File: src/rtl/prog_loader.sv
// Byte-stream program loader: decodes framed commands, packs little-endian
// 32-bit words and writes them to instruction or data RAM; gates CPU pc_stall.
module prog_loader #(
  parameter int unsigned ADDR_W   = 12,
  parameter logic [7:0]  CMD_IMEM = 8'hA5,
  parameter logic [7:0]  CMD_DMEM = 8'h5A,
  parameter logic [7:0]  CMD_RUN  = 8'h0F,
  parameter logic [7:0]  CMD_HALT = 8'hF0
) (
  input  logic              clk,
  input  logic              rst,
  input  logic [7:0]        s_dat,
  input  logic              s_valid,
  output logic              s_ready,
  output logic [ADDR_W-1:0] w_addr,
  output logic [31:0]       w_dat,
  output logic [3:0]        w_byte_enb,
  output logic              i_w_enb,
  output logic              d_w_enb,
  output logic              pc_stall,
  output logic              busy,
  output logic              err,
  output logic [15:0]       words_loaded
);

  typedef enum logic [2:0] {
    IDLE,
    CNT_LO,
    CNT_HI,
    DATA,
    RUN
  } state_t;

  state_t              state_q, state_d;
  logic                s_ready_q, s_ready_d;
  logic                tgt_dmem_q, tgt_dmem_d;
  logic [15:0]         cnt_q, cnt_d;
  logic [ADDR_W-1:0]   addr_q, addr_d;
  logic [1:0]          byte_idx_q, byte_idx_d;
  logic [23:0]         word_q, word_d;
  logic [ADDR_W-1:0]   w_addr_q, w_addr_d;
  logic [31:0]         w_dat_q, w_dat_d;
  logic                i_w_enb_q, i_w_enb_d;
  logic                d_w_enb_q, d_w_enb_d;
  logic                err_q, err_d;
  logic [15:0]         words_loaded_q, words_loaded_d;
  logic                xfer;

  assign xfer = s_valid && s_ready_q;

  always_comb begin
    state_d        = state_q;
    s_ready_d      = 1'b1;
    tgt_dmem_d     = tgt_dmem_q;
    cnt_d          = cnt_q;
    addr_d         = addr_q;
    byte_idx_d     = byte_idx_q;
    word_d         = word_q;
    w_addr_d       = w_addr_q;
    w_dat_d        = w_dat_q;
    i_w_enb_d      = 1'b0;
    d_w_enb_d      = 1'b0;
    err_d          = err_q;
    words_loaded_d = words_loaded_q;

    case (state_q)
      IDLE: begin
        if (xfer) begin
          if (s_dat == CMD_IMEM || s_dat == CMD_DMEM) begin
            tgt_dmem_d     = (s_dat == CMD_DMEM);
            words_loaded_d = '0;
            state_d        = CNT_LO;
          end else if (s_dat == CMD_RUN) begin
            state_d = RUN;
          end else if (s_dat != CMD_HALT) begin
            err_d = 1'b1;
          end
        end
      end
      CNT_LO: begin
        if (xfer) begin
          cnt_d[7:0] = s_dat;
          state_d    = CNT_HI;
        end
      end
      CNT_HI: begin
        if (xfer) begin
          cnt_d[15:8] = s_dat;
          addr_d      = '0;
          byte_idx_d  = '0;
          state_d     = ({s_dat, cnt_q[7:0]} == 16'd0) ? IDLE : DATA;
        end
      end
      DATA: begin
        if (xfer) begin
          if (byte_idx_q == 2'd3) begin
            w_dat_d        = {s_dat, word_q};
            w_addr_d       = addr_q;
            i_w_enb_d      = !tgt_dmem_q;
            d_w_enb_d      = tgt_dmem_q;
            addr_d         = addr_q + ADDR_W'(1);
            words_loaded_d = words_loaded_q + 16'd1;
            byte_idx_d     = '0;
            // words_loaded counts from zero per frame, so it doubles as the word counter
            if (words_loaded_q + 16'd1 == cnt_q) begin
              state_d = IDLE;
            end
          end else begin
            case (byte_idx_q)
              2'd0:    word_d[7:0]   = s_dat;
              2'd1:    word_d[15:8]  = s_dat;
              default: word_d[23:16] = s_dat;
            endcase
            byte_idx_d = byte_idx_q + 2'd1;
          end
        end
      end
      RUN: begin
        if (xfer && s_dat == CMD_HALT) begin
          state_d = IDLE;
        end
      end
      default: state_d = IDLE;
    endcase
  end

  always_ff @(posedge clk or negedge rst) begin
    if (!rst) begin
      state_q        <= IDLE;
      s_ready_q      <= 1'b0;
      tgt_dmem_q     <= 1'b0;
      cnt_q          <= '0;
      addr_q         <= '0;
      byte_idx_q     <= '0;
      word_q         <= '0;
      w_addr_q       <= '0;
      w_dat_q        <= '0;
      i_w_enb_q      <= 1'b0;
      d_w_enb_q      <= 1'b0;
      err_q          <= 1'b0;
      words_loaded_q <= '0;
    end else begin
      state_q        <= state_d;
      s_ready_q      <= s_ready_d;
      tgt_dmem_q     <= tgt_dmem_d;
      cnt_q          <= cnt_d;
      addr_q         <= addr_d;
      byte_idx_q     <= byte_idx_d;
      word_q         <= word_d;
      w_addr_q       <= w_addr_d;
      w_dat_q        <= w_dat_d;
      i_w_enb_q      <= i_w_enb_d;
      d_w_enb_q      <= d_w_enb_d;
      err_q          <= err_d;
      words_loaded_q <= words_loaded_d;
    end
  end

  assign s_ready      = s_ready_q;
  assign w_addr       = w_addr_q;
  assign w_dat        = w_dat_q;
  assign i_w_enb      = i_w_enb_q;
  assign d_w_enb      = d_w_enb_q;
  assign w_byte_enb   = (i_w_enb_q || d_w_enb_q) ? 4'hF : 4'h0;
  assign pc_stall     = (state_q != RUN);
  assign busy         = (state_q == CNT_LO) || (state_q == CNT_HI) || (state_q == DATA);
  assign err          = err_q;
  assign words_loaded = words_loaded_q;

endmodule

File: config.mk
export PLATFORM = asap7
export DESIGN_NAME = prog_loader
export DESIGN_NICKNAME = d
export VERILOG_FILES = /design/src/rtl/prog_loader.sv
export SDC_FILE = /design/constraint.sdc
export NUM_CORES = 1
export LEC_CHECK = 0
export ABC_CLOCK_PERIOD_IN_PS = 370
export BUFFER_PORTS_ARGS = -buffer_cell BUFx2_ASAP7_75t_R
export CAP_MARGIN = 20
export CORE_ASPECT_RATIO = 0.75
export CORE_MARGIN = 1
export CORE_UTILIZATION = 35
export CORNER = BC
export DETAILED_ROUTE_END_ITERATION = 8
export HOLD_SLACK_MARGIN = 8.0
export SETUP_SLACK_MARGIN = 2.0
export SLEW_MARGIN = 20
export SYNTH_ARGS = -nofsm -noshare
export SYNTH_HDL_FRONTEND = slang
export SYNTH_SLANG_ARGS = --single-unit
File: constraint.sdc
# times in ps, capacitances in fF
create_clock -name clk -period 370 [get_ports clk]
set_clock_uncertainty 20 [all_clocks]
set_input_delay 37 -clock clk [delete_from_list [all_inputs] [get_ports clk]]
set_output_delay 37 -clock clk [all_outputs]
set_load 5 [all_outputs]
File: asap7_excerpts/config.mk
# Some lines of asap7/config.mk
# A value set with ?= is a default, which the design's own settings replace.
export DONT_USE_CELLS          = *x1p*_ASAP7* *xp*_ASAP7*
export DONT_USE_CELLS          += SDF* ICG*
export IO_PLACER_H             ?= M4
export IO_PLACER_V             ?= M5
export PLACE_DENSITY ?= 0.60
export MIN_ROUTING_LAYER       ?= M2
export MIN_CLK_ROUTING_LAYER   ?= M4
export MAX_ROUTING_LAYER       ?= M7
File: asap7_excerpts/tech.lef
# Some lines of asap7/lef/asap7_tech_1x_201209.lef
LAYER M2
  TYPE ROUTING ;
  DIRECTION HORIZONTAL ;
  WIDTH 0.018 ;
  PITCH 0.045 0.036 ;
END M2
LAYER M3
  TYPE ROUTING ;
  DIRECTION VERTICAL ;
  PITCH 0.036 ;
  WIDTH 0.018 ;
END M3
LAYER M4
  TYPE ROUTING ;
  DIRECTION HORIZONTAL ;
  PITCH 0.048 ;
  WIDTH 0.024 ;
END M4
LAYER M5
  TYPE ROUTING ;
  DIRECTION VERTICAL ;
  PITCH 0.048 ;
  WIDTH 0.024 ;
END M5
LAYER M6
  TYPE ROUTING ;
  DIRECTION HORIZONTAL ;
  PITCH 0.064 ;
  WIDTH 0.032 ;
END M6
LAYER M7
  TYPE ROUTING ;
  DIRECTION VERTICAL ;
  PITCH 0.064 ;
  WIDTH 0.032 ;
  TYPE ROUTING ;
  DIRECTION VERTICAL ;
END M7
# Some lines of asap7/lef/asap7sc7p5t_28_R_1x_220121a.lef
SITE asap7sc7p5t
  CLASS CORE ;
  SIZE 0.054 BY 0.270 ;
END asap7sc7p5t
File: asap7_excerpts/setRC.tcl
# Some lines of asap7/setRC.tcl
# Resistance in kohm and capacitance in fF, per um of wire. Final timing uses extracted values instead.
set_layer_rc -layer M2 -resistance 4.62311E-02 -capacitance 1.84542E-01
set_layer_rc -layer M3 -resistance 3.63251E-02 -capacitance 1.53955E-01
set_layer_rc -layer M4 -resistance 2.03083E-02 -capacitance 1.89434E-01
set_layer_rc -layer M5 -resistance 1.93005E-02 -capacitance 1.71593E-01
set_layer_rc -layer M6 -resistance 1.18619E-02 -capacitance 1.76146E-01
set_layer_rc -layer M7 -resistance 1.25311E-02 -capacitance 1.47030E-01
set_wire_rc -signal -resistance 3.23151E-02 -capacitance 1.73323E-01
set_wire_rc -clock -resistance 5.13971E-02 -capacitance 1.44549E-01
File: asap7_excerpts/cells.lib
/* Excerpt of the cell library that the flow read, with its values unchanged. Cells: for some kinds
   of gate, the type with the most total area after synthesis of the first run. Some cells of the
   worst setup path after synthesis of the first run are included. Delay tables are given for some
   arcs of that path, cut to the rows and columns near its slews and loads. Of an arc's conditions,
   only those that set its delay on the path are kept. All files have the units and conditions of
   the first. Everything else is left out. */
/* asap7/lib/NLDM/asap7sc7p5t_AO_RVT_FF_nldm_211120.lib.gz */
library (asap7sc7p5t_AO_RVT_FF_nldm_211120) {
  delay_model : table_lookup;
  capacitive_load_unit (1,ff);
  leakage_power_unit : "1pW";
  time_unit : "1ps";
  voltage_unit : "1V";
  nom_temperature : 0;
  nom_voltage : 0.77;
  operating_conditions (PVT_0P77V_0C) {
    process : 1;
    temperature : 0;
    voltage : 0.77;
  }
  lu_table_template (delay_template_7x7_x1) {
    variable_1 : input_net_transition;
    variable_2 : total_output_net_capacitance;
  }
  cell (AO21x2_ASAP7_75t_R) {
    area : 0.10206;
    pin (Y) {
      direction : output;
      function : "(A1 * A2) + (B)";
      max_capacitance : 92.16;
      timing () {
        related_pin : "A2";
        timing_sense : positive_unate;
        timing_type : combinational;
        cell_fall (delay_template_7x7_x1) {
          index_1 ("10, 20");
          index_2 ("1.44, 2.88");
          values ( \
            "18.0613, 20.5338", \
            "21.1075, 23.5467" \
          );
        }
      }
    }
    pin (A1) {
      direction : input;
      capacitance : 0.619635;
    }
    pin (A2) {
      direction : input;
      capacitance : 0.635558;
    }
    pin (B) {
      direction : input;
      capacitance : 0.635811;
    }
  }
}
/* asap7/lib/NLDM/asap7sc7p5t_INVBUF_RVT_FF_nldm_220122.lib.gz */
library (asap7sc7p5t_INVBUF_RVT_FF_nldm_211120) {
  lu_table_template (delay_template_7x7_x1) {
    variable_1 : input_net_transition;
    variable_2 : total_output_net_capacitance;
  }
  cell (BUFx6f_ASAP7_75t_R) {
    area : 0.1458;
    pin (Y) {
      direction : output;
      function : "A";
      max_capacitance : 184.32;
      timing () {
        related_pin : "A";
        timing_sense : positive_unate;
        timing_type : combinational;
        cell_fall (delay_template_7x7_x1) {
          index_1 ("10, 20");
          index_2 ("5.76, 11.52");
          values ( \
            "14.9841, 17.745", \
            "18.0847, 20.795" \
          );
        }
      }
    }
    pin (A) {
      direction : input;
      capacitance : 1.33316;
    }
  }
}
/* asap7/lib/NLDM/asap7sc7p5t_OA_RVT_FF_nldm_211120.lib.gz */
library (asap7sc7p5t_OA_RVT_FF_nldm_211120) {
  cell (OA21x2_ASAP7_75t_R) {
    area : 0.10206;
    leakage_power () {
      value : 118.393;
    }
    pin (Y) {
      direction : output;
      function : "(A1 * B) + (A2 * B)";
      max_capacitance : 92.16;
    }
    pin (A1) {
      direction : input;
      capacitance : 0.618357;
    }
    pin (A2) {
      direction : input;
      capacitance : 0.64849;
    }
    pin (B) {
      direction : input;
      capacitance : 0.636321;
    }
  }
}
/* asap7/lib/NLDM/asap7sc7p5t_SIMPLE_RVT_FF_nldm_211120.lib.gz */
library (asap7sc7p5t_SIMPLE_RVT_FF_nldm_250407) {
  lu_table_template (delay_template_7x7) {
    variable_1 : input_net_transition;
    variable_2 : total_output_net_capacitance;
  }
  cell (NAND2x1_ASAP7_75t_R) {
    area : 0.08748;
    cell_leakage_power : 73.0228;
    leakage_power () {
      value : 73.0228;
    }
    pin (Y) {
      direction : output;
      function : "(!A) + (!B)";
      max_capacitance : 46.08;
    }
    pin (A) {
      direction : input;
      capacitance : 1.07898;
    }
    pin (B) {
      direction : input;
      capacitance : 1.08055;
    }
  }
  cell (OR5x1_ASAP7_75t_R) {
    area : 0.11664;
    pin (Y) {
      direction : output;
      function : "(A) + (B) + (C) + (D) + (E)";
      max_capacitance : 46.08;
      timing () {
        related_pin : "B";
        timing_sense : positive_unate;
        timing_type : combinational;
        cell_fall (delay_template_7x7) {
          index_1 ("10, 20");
          index_2 ("0.72, 1.44");
          values ( \
            "28.5754, 31.7457", \
            "30.6456, 33.8186" \
          );
        }
      }
      timing () {
        related_pin : "C";
        timing_sense : positive_unate;
        timing_type : combinational;
        cell_fall (delay_template_7x7) {
          index_1 ("20, 40");
          index_2 ("0.72, 1.44");
          values ( \
            "32.4741, 35.6496", \
            "35.7405, 38.9704" \
          );
        }
      }
    }
    pin (A) {
      direction : input;
      capacitance : 0.56734;
    }
    pin (B) {
      direction : input;
      capacitance : 0.522478;
    }
    pin (C) {
      direction : input;
      capacitance : 0.520474;
    }
    pin (D) {
      direction : input;
      capacitance : 0.52088;
    }
    pin (E) {
      direction : input;
      capacitance : 0.561649;
    }
  }
  cell (XNOR2x1_ASAP7_75t_R) {
    area : 0.17496;
    pin (Y) {
      direction : output;
      function : "(A * B) + (!A * !B)";
      max_capacitance : 46.08;
      timing () {
        related_pin : "A";
        timing_sense : positive_unate;
        timing_type : combinational;
        when : "B";
        cell_fall (delay_template_7x7) {
          index_1 ("10, 20, 40, 80");
          index_2 ("0.72, 1.44");
          values ( \
            "14.6472, 16.2286", \
            "17.2066, 18.868", \
            "21.1143, 22.8167", \
            "26.4482, 28.2472" \
          );
        }
      }
    }
    pin (A) {
      direction : input;
      capacitance : 1.68122;
    }
    pin (B) {
      direction : input;
      capacitance : 1.69924;
    }
  }
}
/* asap7/lib/NLDM/asap7sc7p5t_SEQ_RVT_FF_nldm_220123.lib */
library (asap7sc7p5t_SEQ_RVT_FF_nldm_220123) {
  lu_table_template (delay_template_7x7) {
    variable_1 : input_net_transition;
    variable_2 : total_output_net_capacitance;
  }
  cell (DFFASRHQNx1_ASAP7_75t_R) {
    area : 0.37908;
    leakage_power () {
      value : 190.671;
    }
    pin (QN) {
      direction : output;
      function : "IQN";
      max_capacitance : 46.08;
      timing () {
        related_pin : "CLK";
        timing_sense : non_unate;
        timing_type : rising_edge;
        cell_fall (delay_template_7x7) {
          index_1 ("5, 10");
          index_2 ("2.88, 5.76");
          values ( \
            "46.7566, 56.3899", \
            "48.2945, 57.9249" \
          );
        }
      }
    }
    pin (CLK) {
      direction : input;
      capacitance : 0.503152;
    }
    pin (D) {
      direction : input;
      capacitance : 0.623429;
    }
    pin (RESETN) {
      direction : input;
      capacitance : 0.802909;
    }
    pin (SETN) {
      direction : input;
      capacitance : 1.16446;
    }
    ff (IQN,IQNN) {
      clear : "!SETN";
      clocked_on : "CLK";
      next_state : "!D";
      preset : "!RESETN";
    }
  }
}
# [Cells and area after synthesis of the first run, for the excerpt's cell types]
[synth_cell_usage] cell="DFFASRHQNx1" n=122 area_um2=46.248
[synth_cell_usage] cell="OA21x2" n=69 area_um2=7.042
[synth_cell_usage] cell="NAND2x1" n=71 area_um2=6.211
[synth_cell_usage] cell="OR5x1" n=8 area_um2=0.933
[synth_cell_usage] cell="BUFx6f" n=2 area_um2=0.292
[synth_cell_usage] cell="AO21x2" n=2 area_um2=0.204
[synth_cell_usage] cell="XNOR2x1" n=1 area_um2=0.175
[synth_cell_usage] cell="other types (24)" n=347 area_um2=29.524
[synth_cell_usage] cell="total" n=622 area_um2=90.629

# [Cell delays on the worst setup path before layout of the first run]
# Ideal clock, no wire load.
[synth_path_start] kind="register -> register" launch_clock_arrival_ps=0.0
[synth_path_arcs] cell="DFFASRHQNx1" arc="CLK -> QN" edges="rise -> fall" in_slew_ps=0.0 load_fF=4.46 cell_delay_ps=50.5
[synth_path_arcs] cell="OR5x1" arc="C -> Y" edges="fall -> fall" in_slew_ps=34.3 load_fF=1.33 cell_delay_ps=37.5
[synth_path_arcs] cell="BUFx6f" arc="A -> Y" edges="fall -> fall" in_slew_ps=15.0 load_fF=5.80 cell_delay_ps=16.6
[synth_path_arcs] cell="OR4x2" arc="C -> Y" edges="fall -> fall" in_slew_ps=8.5 load_fF=4.70 cell_delay_ps=38.4
[synth_path_arcs] cell="OR5x1" arc="E -> Y" edges="fall -> fall" in_slew_ps=20.8 load_fF=3.39 cell_delay_ps=43.7
[synth_path_arcs] cell="XNOR2x1" arc="A -> Y" edges="fall -> fall" in_slew_ps=25.3 load_fF=0.57 cell_delay_ps=17.9
[synth_path_arcs] cell="OR5x1" arc="A -> Y" edges="fall -> fall" in_slew_ps=9.1 load_fF=0.52 cell_delay_ps=24.8
[synth_path_arcs] cell="OR5x1" arc="B -> Y" edges="fall -> fall" in_slew_ps=10.2 load_fF=1.27 cell_delay_ps=31.1
[synth_path_arcs] cell="AO21x2" arc="A2 -> Y" edges="fall -> fall" in_slew_ps=14.4 load_fF=0.62 cell_delay_ps=18.0
[synth_path_end] arrival_time_ps=278.4 t_required_ps=344.8 slack_ps=66.4

==> flow_summary.toml, run 1 <==
[status]
outcome = "complete, no violations"

[finish]
multi_input_area_um2 = 37.5
final-seq-area_um2 = 46.2
drive_above_1_share = 0.335
design.final.nets = 851
count_of_non_filler_cells_in_the_finished_layout = 955
synthToLayoutAreaGrowth_pct = 21.1
antennaDiodeCount = 0
layout.cell_area.non_filler_um2 = 110
fillerInstances = 1306

[placement]
placedInstanceArea_um2 = 103
place_ws_ps = 50.9
detailed_place_hpwl_um = 1260
placement.io_buffers = 80
place.gp.congestion = 0.521
dpl.cell_count = 892

[drt]
m3_wl_um = 800
antenna_violating_nets_post_route = 0
firstDrtPassIters = 4
detail_route.vias_per_cell = 6.50
m4_length_um = 165
detailedRoute.firstIterationViolations = 126
post-route-drc-count = 0
routedLengthm2_um = 880
num_vias = 6207
routed_wirelength_um = 1890
highest_metal_layer_used_by_the_detailed_router = "M5"
drt-wirelength-per-cell_um = 1.98

[worst_setup_path]
r2r_slack_ps = 47
crit_required_ps = 407
worst_setup_path_start_kind = "register"
crit-reg2reg-launch = "words_loaded[2]"
worst_path_maximum_fanout = 7
timing.reg2reg.worst_path_depth = 7
worst-setup-path-type = "register to register"
r2r_end = "state_q[1]"
worstSetupEndpointType = "register"
arrival_ps = 360

[clock_tree]
h-tree-depth = 4
post-cts-setup-buffer-count = 0
clk_root_buffer_cell = "BUFx4_ASAP7_75t_R"
tritoncts = "built"
cts-hold-fix-buffers = 30
tritoncts.num_buffers = 17
max-clock-path-buffers = 2
clk_transition_reported_paths_ps = 11
cts_resized = 0
tritoncts_num_sinks = 122
clock_network_latency_to_the_later_pin_of_the_worst_skew_pair_ps = 62

[sta]
final_period_minus_worst_setup_slack_ps = 323
hold_viol_final = 0
post-route-worst-setup-slack_ps = 46.9
worst_slew_pin_slew_ps = 184
slew_viol_final = 0
slew_headroom = 0.424
fin_crit_sh = 0.873
rsz0062_at_grt = "false"
setup-tns-final_ps = 0
timing.fmax_mhz = 3090
setup_viol = 0

[yosys]
syn_area_um2 = 90.6
yosys.cell_count.top_type = "DFFASRHQNx1_ASAP7_75t_R"
ys.flop_type = "DFFASRHQNx1_ASAP7_75t_R"
syn_area_per_cell_um2 = 0.146
post_synthesis_register_bit_count = 122
async_reset_ff_frac = 1.00
post_synth_num_cell_types = 31
ys_top_cells_by_count = "DFFASRHQNx1_ASAP7_75t_R, INVx1_ASAP7_75t_R, NAND2x1_ASAP7_75t_R"
yosysTopAreaCell = "DFFASRHQNx1_ASAP7_75t_R"
synth.area.top_cells = "DFFASRHQNx1_ASAP7_75t_R, OA21x2_ASAP7_75t_R, NAND2x1_ASAP7_75t_R, AO21x1_ASAP7_75t_R, INVx1_ASAP7_75t_R"
netlist_instances = 622
yosysTopAreaCellShare = 0.510
proportion_of_synthesized_chip_area_in_sequential_cells = 0.510
yosysWarnings = 1

[global_routing]
grt_first_pass_wirelength_um = 2910
grt_remaining_overflow = 0
via_count_of_the_first_global_routing_pass = 5289
globalRouteTotalUtil = 0.0715
grt_max_degree = 53

[floorplan]
num_rows = 51
floorplan.die_area_um2 = 328
floorplan.die.height_um = 15.9
floorplan.initialDensity = 0.355
core_region_area_um2 = 255
floorplan.die.width_um = 20.6
design.portCount = 81

[worst_hold_path]
min_path_type = "primary input to register"
worst_hold_path.num_cells = 5
hold_path_end = "cnt_q[10]"
worst_hold_startpoint = "s_dat[2]"

[job]
drv.max_cap_violation_count = 0

[pwr]
power_leakage_uw = 0.0568
pwr_density_cell_nw_per_um2 = 10700
irDropWorstVdd_mv = 3.31
-- cell type report --
cell class	count	share of cell area
sequential	122	0.421
timing repair buffer	121	0.0834
tie	123	0.0490
multi-input combinational	375	0.342
clock buffer	23	0.0385
clock inverter	9	0.00691
inverter	80	0.0319
tap	102	0.0271
-- per-layer routing --
layer  GRT usage  vias to the layer above
M1             -                     2331
M2         0.186                     3497
M3         0.121                      328
M4        0.0282                       51
M5        0.0174                        0
M6             0                        0
M7             0                        -
-- state kept, by name, summed over array words and instances, names as in the netlist, 2 cells and up --
register      count
cnt_q            16
words_loaded     16
w_dat            32
state_q           3
addr_q           12
word_q           24
w_addr           12
byte_idx_q        2
-- critical path: stages (launching register included) --
cell and delay, ps:
DFFASRHQNx1_ASAP7_75t_R 55, OR5x1_ASAP7_75t_R 54, OR4x2_ASAP7_75t_R 46, OR5x1_ASAP7_75t_R 45, XNOR2x1_ASAP7_75t_R 19, OR5x1_ASAP7_75t_R 26, OR5x1_ASAP7_75t_R 32, AO21x2_ASAP7_75t_R 19
-- stage by stage --
step,power (uW),utilization,hold slack [ps]
6_report,1180,0.430,10.4
4_1_cts,1180,0.430,8.36
3_3_place_gp,630,0.402,20.6
3_5_place_dp,630,0.402,20.9
2_1_floorplan,591,-,0.0965
5_1_grt,1210,0.430,8.13
-- how the worst max path moves through the flow --
stage	to	slack, ps	startpoint
2_1_floorplan	state_q[1]	66	words_loaded[2]
3_3_place_gp	state_q[1]	52	words_loaded[2]
3_5_place_dp	state_q[1]	51	words_loaded[2]
4_1_cts	state_q[1]	48	words_loaded[2]
5_1_grt	state_q[1]	40	words_loaded[2]
6_report	state_q[1]	47	words_loaded[2]
-- cells by family (layout without fill, tap and decap cells) --
family,Yosys count,in the layout,synth area share
AO/OA/AOI/OAI,153,153,0.173
XOR/XNOR,24,24,0.0426
buffers and inverters,124,233,0.0759
flip-flops,122,122,0.510
other,1,123,0.000483
AND/OR/NAND/NOR,198,198,0.197
-- power breakdown --
group,leakage [uW],switching (uW),internal (uW)
Combinational,0.0378,107,77.6
Clock,0.00450,219,327
Sequential,0.0144,27.8,417
Total,0.0568,353,822
-- cells in the final DEF (no fill, tap or decap), types with 2 or more instances in the layout --
master | netlist | routed
INVx5_ASAP7_75t_R | 0 | 2
INVx4_ASAP7_75t_R | 0 | 3
BUFx3_ASAP7_75t_R | 2 | 8
NOR2x1_ASAP7_75t_R | 33 | 32
AND2x2_ASAP7_75t_R | 22 | 22
OR4x2_ASAP7_75t_R | 2 | 2
OAI22x1_ASAP7_75t_R | 2 | 2
OR2x2_ASAP7_75t_R | 11 | 11
INVx1_ASAP7_75t_R | 80 | 80
XNOR2x2_ASAP7_75t_R | 13 | 13
BUFx6f_ASAP7_75t_R | 2 | 3
OR4x1_ASAP7_75t_R | 11 | 11
OAI21x1_ASAP7_75t_R | 16 | 16
AND3x1_ASAP7_75t_R | 14 | 14
AO21x1_ASAP7_75t_R | 48 | 48
BUFx12_ASAP7_75t_R | 0 | 2
AOI211x1_ASAP7_75t_R | 2 | 2
AND4x1_ASAP7_75t_R | 5 | 5
XOR2x2_ASAP7_75t_R | 10 | 10
INVx3_ASAP7_75t_R | 0 | 4
AO32x1_ASAP7_75t_R | 5 | 5
OR3x1_ASAP7_75t_R | 20 | 20
DFFASRHQNx1_ASAP7_75t_R | 122 | 122
NAND2x1_ASAP7_75t_R | 71 | 71
AO21x2_ASAP7_75t_R | 2 | 2
BUFx10_ASAP7_75t_R | 0 | 16
OA21x2_ASAP7_75t_R | 69 | 69
TIEHIx1_ASAP7_75t_R | 1 | 123
BUFx2_ASAP7_75t_R | 40 | 113
AOI21x1_ASAP7_75t_R | 6 | 6
OR5x1_ASAP7_75t_R | 8 | 8
Note: power is estimated with default switching activity, not from simulation.
==> run 2, diff against run 1 <==
- BUFFER_PORTS_ARGS: -buffer_cell BUFx2_ASAP7_75t_R -> -buffer_cell BUFx4_ASAP7_75t_R
==> run 2 against run 1 <==
Against the previous run: via count shrank 0.47%; maximum frequency shrank 7.7%; power grew 7.8%; sequential power is essentially flat.
==> flow_summary.toml, run 2 (synthesis gave the netlist of run 1 again) <==
[worst_setup_path]
crit_required_ps = 397
timing.critical_path.slowest_stage_cell = "DFFASRHQNx1_ASAP7_75t_R"
crit_chain = "INVx1 -> OR4x1 -> OR3x1 -> NOR2x2 -> BUFx24 -> AND2x2 -> AO21x1"
worst_setup_path_start_kind = "register"
cp_top_family = "simple AND/OR/NAND/NOR gates"
worst-setup-path-type = "register to register"
worstPathBufferInverterCount = 2
worstSetupEndpointType = "register"
worst_path_maximum_fanout = 78
arrival_ps = 377
cpPeakStageDelay_ps = 59

[status]
outcome = "complete, no violations"

[pwr]
post-layout-total-power_uw = 1270
cellInternalPower_uw = 928
seq_power_share = 0.352
power.switching_fraction = 0.268
switchingPower_uw = 339
power_leakage_uw = 0.0598
pwr-share-comb = 0.153
irDropWorstVdd_mv = 3.50
pwr_density_cell_nw_per_um2 = 11300
clock_power_share = 0.496

[sta]
fin_crit_sh = 0.946
worst_hold_slack_ps = 1.47
rsz0062_at_grt = "false"
slew_viol_final = 0
slew_headroom = 0.327
final_period_minus_worst_setup_slack_ps = 350
setup-tns-final_ps = 0
setup_viol = 0
worst_slew_pin_slew_ps = 215
hold_viol_final = 0
timing.fmax_mhz = 2860

[drt]
firstDrtPassIters = 3
detailedRoute.firstIterationViolations = 106
m4_length_um = 171
routed_wirelength_um = 1880
detail_route.vias_per_cell = 6.57
routedLengthm2_um = 848
num_vias = 6178
antenna_violating_nets_post_route = 0
m3_wl_um = 815
drt-wirelength-per-cell_um = 2.00
post-route-drc-count = 0

[finish]
finalCoreUtilization = 0.439
antennaDiodeCount = 0
multi_input_area_um2 = 37.5
final-seq-area_um2 = 46.2
layout_common_cells = "TIEHIx1_ASAP7_75t_R, DFFASRHQNx1_ASAP7_75t_R, BUFx4_ASAP7_75t_R"
drive_above_1_share = 0.323
fillerInstances = 1342
largest_register_ffs = 32
count_of_non_filler_cells_in_the_finished_layout = 940
design.final.nets = 837
layout_commonest_cell = "TIEHIx1_ASAP7_75t_R"
synthToLayoutAreaGrowth_pct = 23.7

[floorplan]
floorplan.initialDensity = 0.355
design.portCount = 81
floorplan.die.height_um = 15.9
num_rows = 51
floorplan.die_area_um2 = 328
core_region_area_um2 = 255
floorplan.die.width_um = 20.6

[clock_tree]
tritoncts.num_buffers = 17
clock_network_latency_to_the_later_pin_of_the_worst_skew_pair_ps = 63
cts_resized = 0
max-clock-path-buffers = 2
tritoncts = "built"
tritoncts_num_sinks = 122
cts-hold-fix-buffers = 21
post-cts-setup-buffer-count = 0
clk_root_buffer_cell = "BUFx4_ASAP7_75t_R"
clk_transition_reported_paths_ps = 10
h-tree-depth = 4

[worst_hold_path]
min_path_type = "primary input to async pin"

[placement]
detailed_place_hpwl_um = 1260
place.gp.congestion = 0.522
placement.io_buffers = 80
dpl.cell_count = 888

[global_routing]
via_count_of_the_first_global_routing_pass = 5528
grt_first_pass_wirelength_um = 2930
m2_usage = 0.183
grt_remaining_overflow = 0
gr-max-usage-layer = "M2"
globalRouteTotalUtil = 0.0722
grt_max_degree = 79
global_route.usage.m3 = 0.125
use_m4 = 0.0289

[job]
drv.max_cap_violation_count = 0
-- run 2: cell count changes in the layout (fill, tap and decap cells not counted) --
cell                before  now
BUFx12_ASAP7_75t_R       2    5
BUFx2_ASAP7_75t_R      113   22
BUFx24_ASAP7_75t_R       0    1
BUFx3_ASAP7_75t_R        8    4
BUFx4_ASAP7_75t_R        1   81
BUFx6f_ASAP7_75t_R       3    1
BUFx8_ASAP7_75t_R        1    6
INVx3_ASAP7_75t_R        4    1
INVx4_ASAP7_75t_R        3    0
INVx5_ASAP7_75t_R        2    1
-- run 2: layer usage --
metal / share of wire / up-vias
M1: - / 2303
M2: 0.45 / 3521
M3: 0.43 / 303
M4: 0.091 / 51
M5: 0.023 / 0
M6: 0 / 0
M7: 0 / -
-- run 2: cell type report --
type	count	share of cell area
Clock buffer	29	0.0505
Clock inverter	2	0.00156
Inverter	80	0.0312
Multi-Input combinational cell	375	0.335
Sequential cell	122	0.413
Tap cell	102	0.0265
Tie cell	123	0.0480
Timing Repair Buffer	107	0.0948
-- run 2: tightest hold or removal path, cell delays in order --
cell and delay (ps):
BUFx2_ASAP7_75t_R 10, BUFx2_ASAP7_75t_R 11, BUFx2_ASAP7_75t_R 11, BUFx4_ASAP7_75t_R 18, BUFx6f_ASAP7_75t_R 19
-- run 2: power groups by stage --
stage | sequential, uW | clock [uW] | combinational, uW
finish | 446 | 628 | 193
global route | 448 | 653 | 203
CTS | 446 | 634 | 195
detailed placement | 453 | 0 | 188
global placement | 453 | 0 | 188
floorplan | 443 | 0 | 148
-- run 2: through the flow --
step / instance area [um2] / worst slack [ps]
finish: 112 / 20.1
global route: 112 / 13.5
CTS: 112 / 45.8
detailed placement: 105 / 49.8
global placement: 105 / 52.9
floorplan: 96.0 / 66.4
-- run 2: worst paths after layout --
check / start / to / slack, ps / cells past startpoint
setup reg to reg: state_q[2] / w_dat[28] / 20 / 7
hold / removal: rst / addr_q[0] / 1 / 5
min in group clk: s_dat[3] / word_q[19] / 11 / 4
max in group asynchronous: rst / word_q[13] / 240 / 5
hold reg to reg: addr_q[4] / addr_q[4] / 21 / 1
setup / recovery: state_q[2] / w_dat[28] / 20 / 7
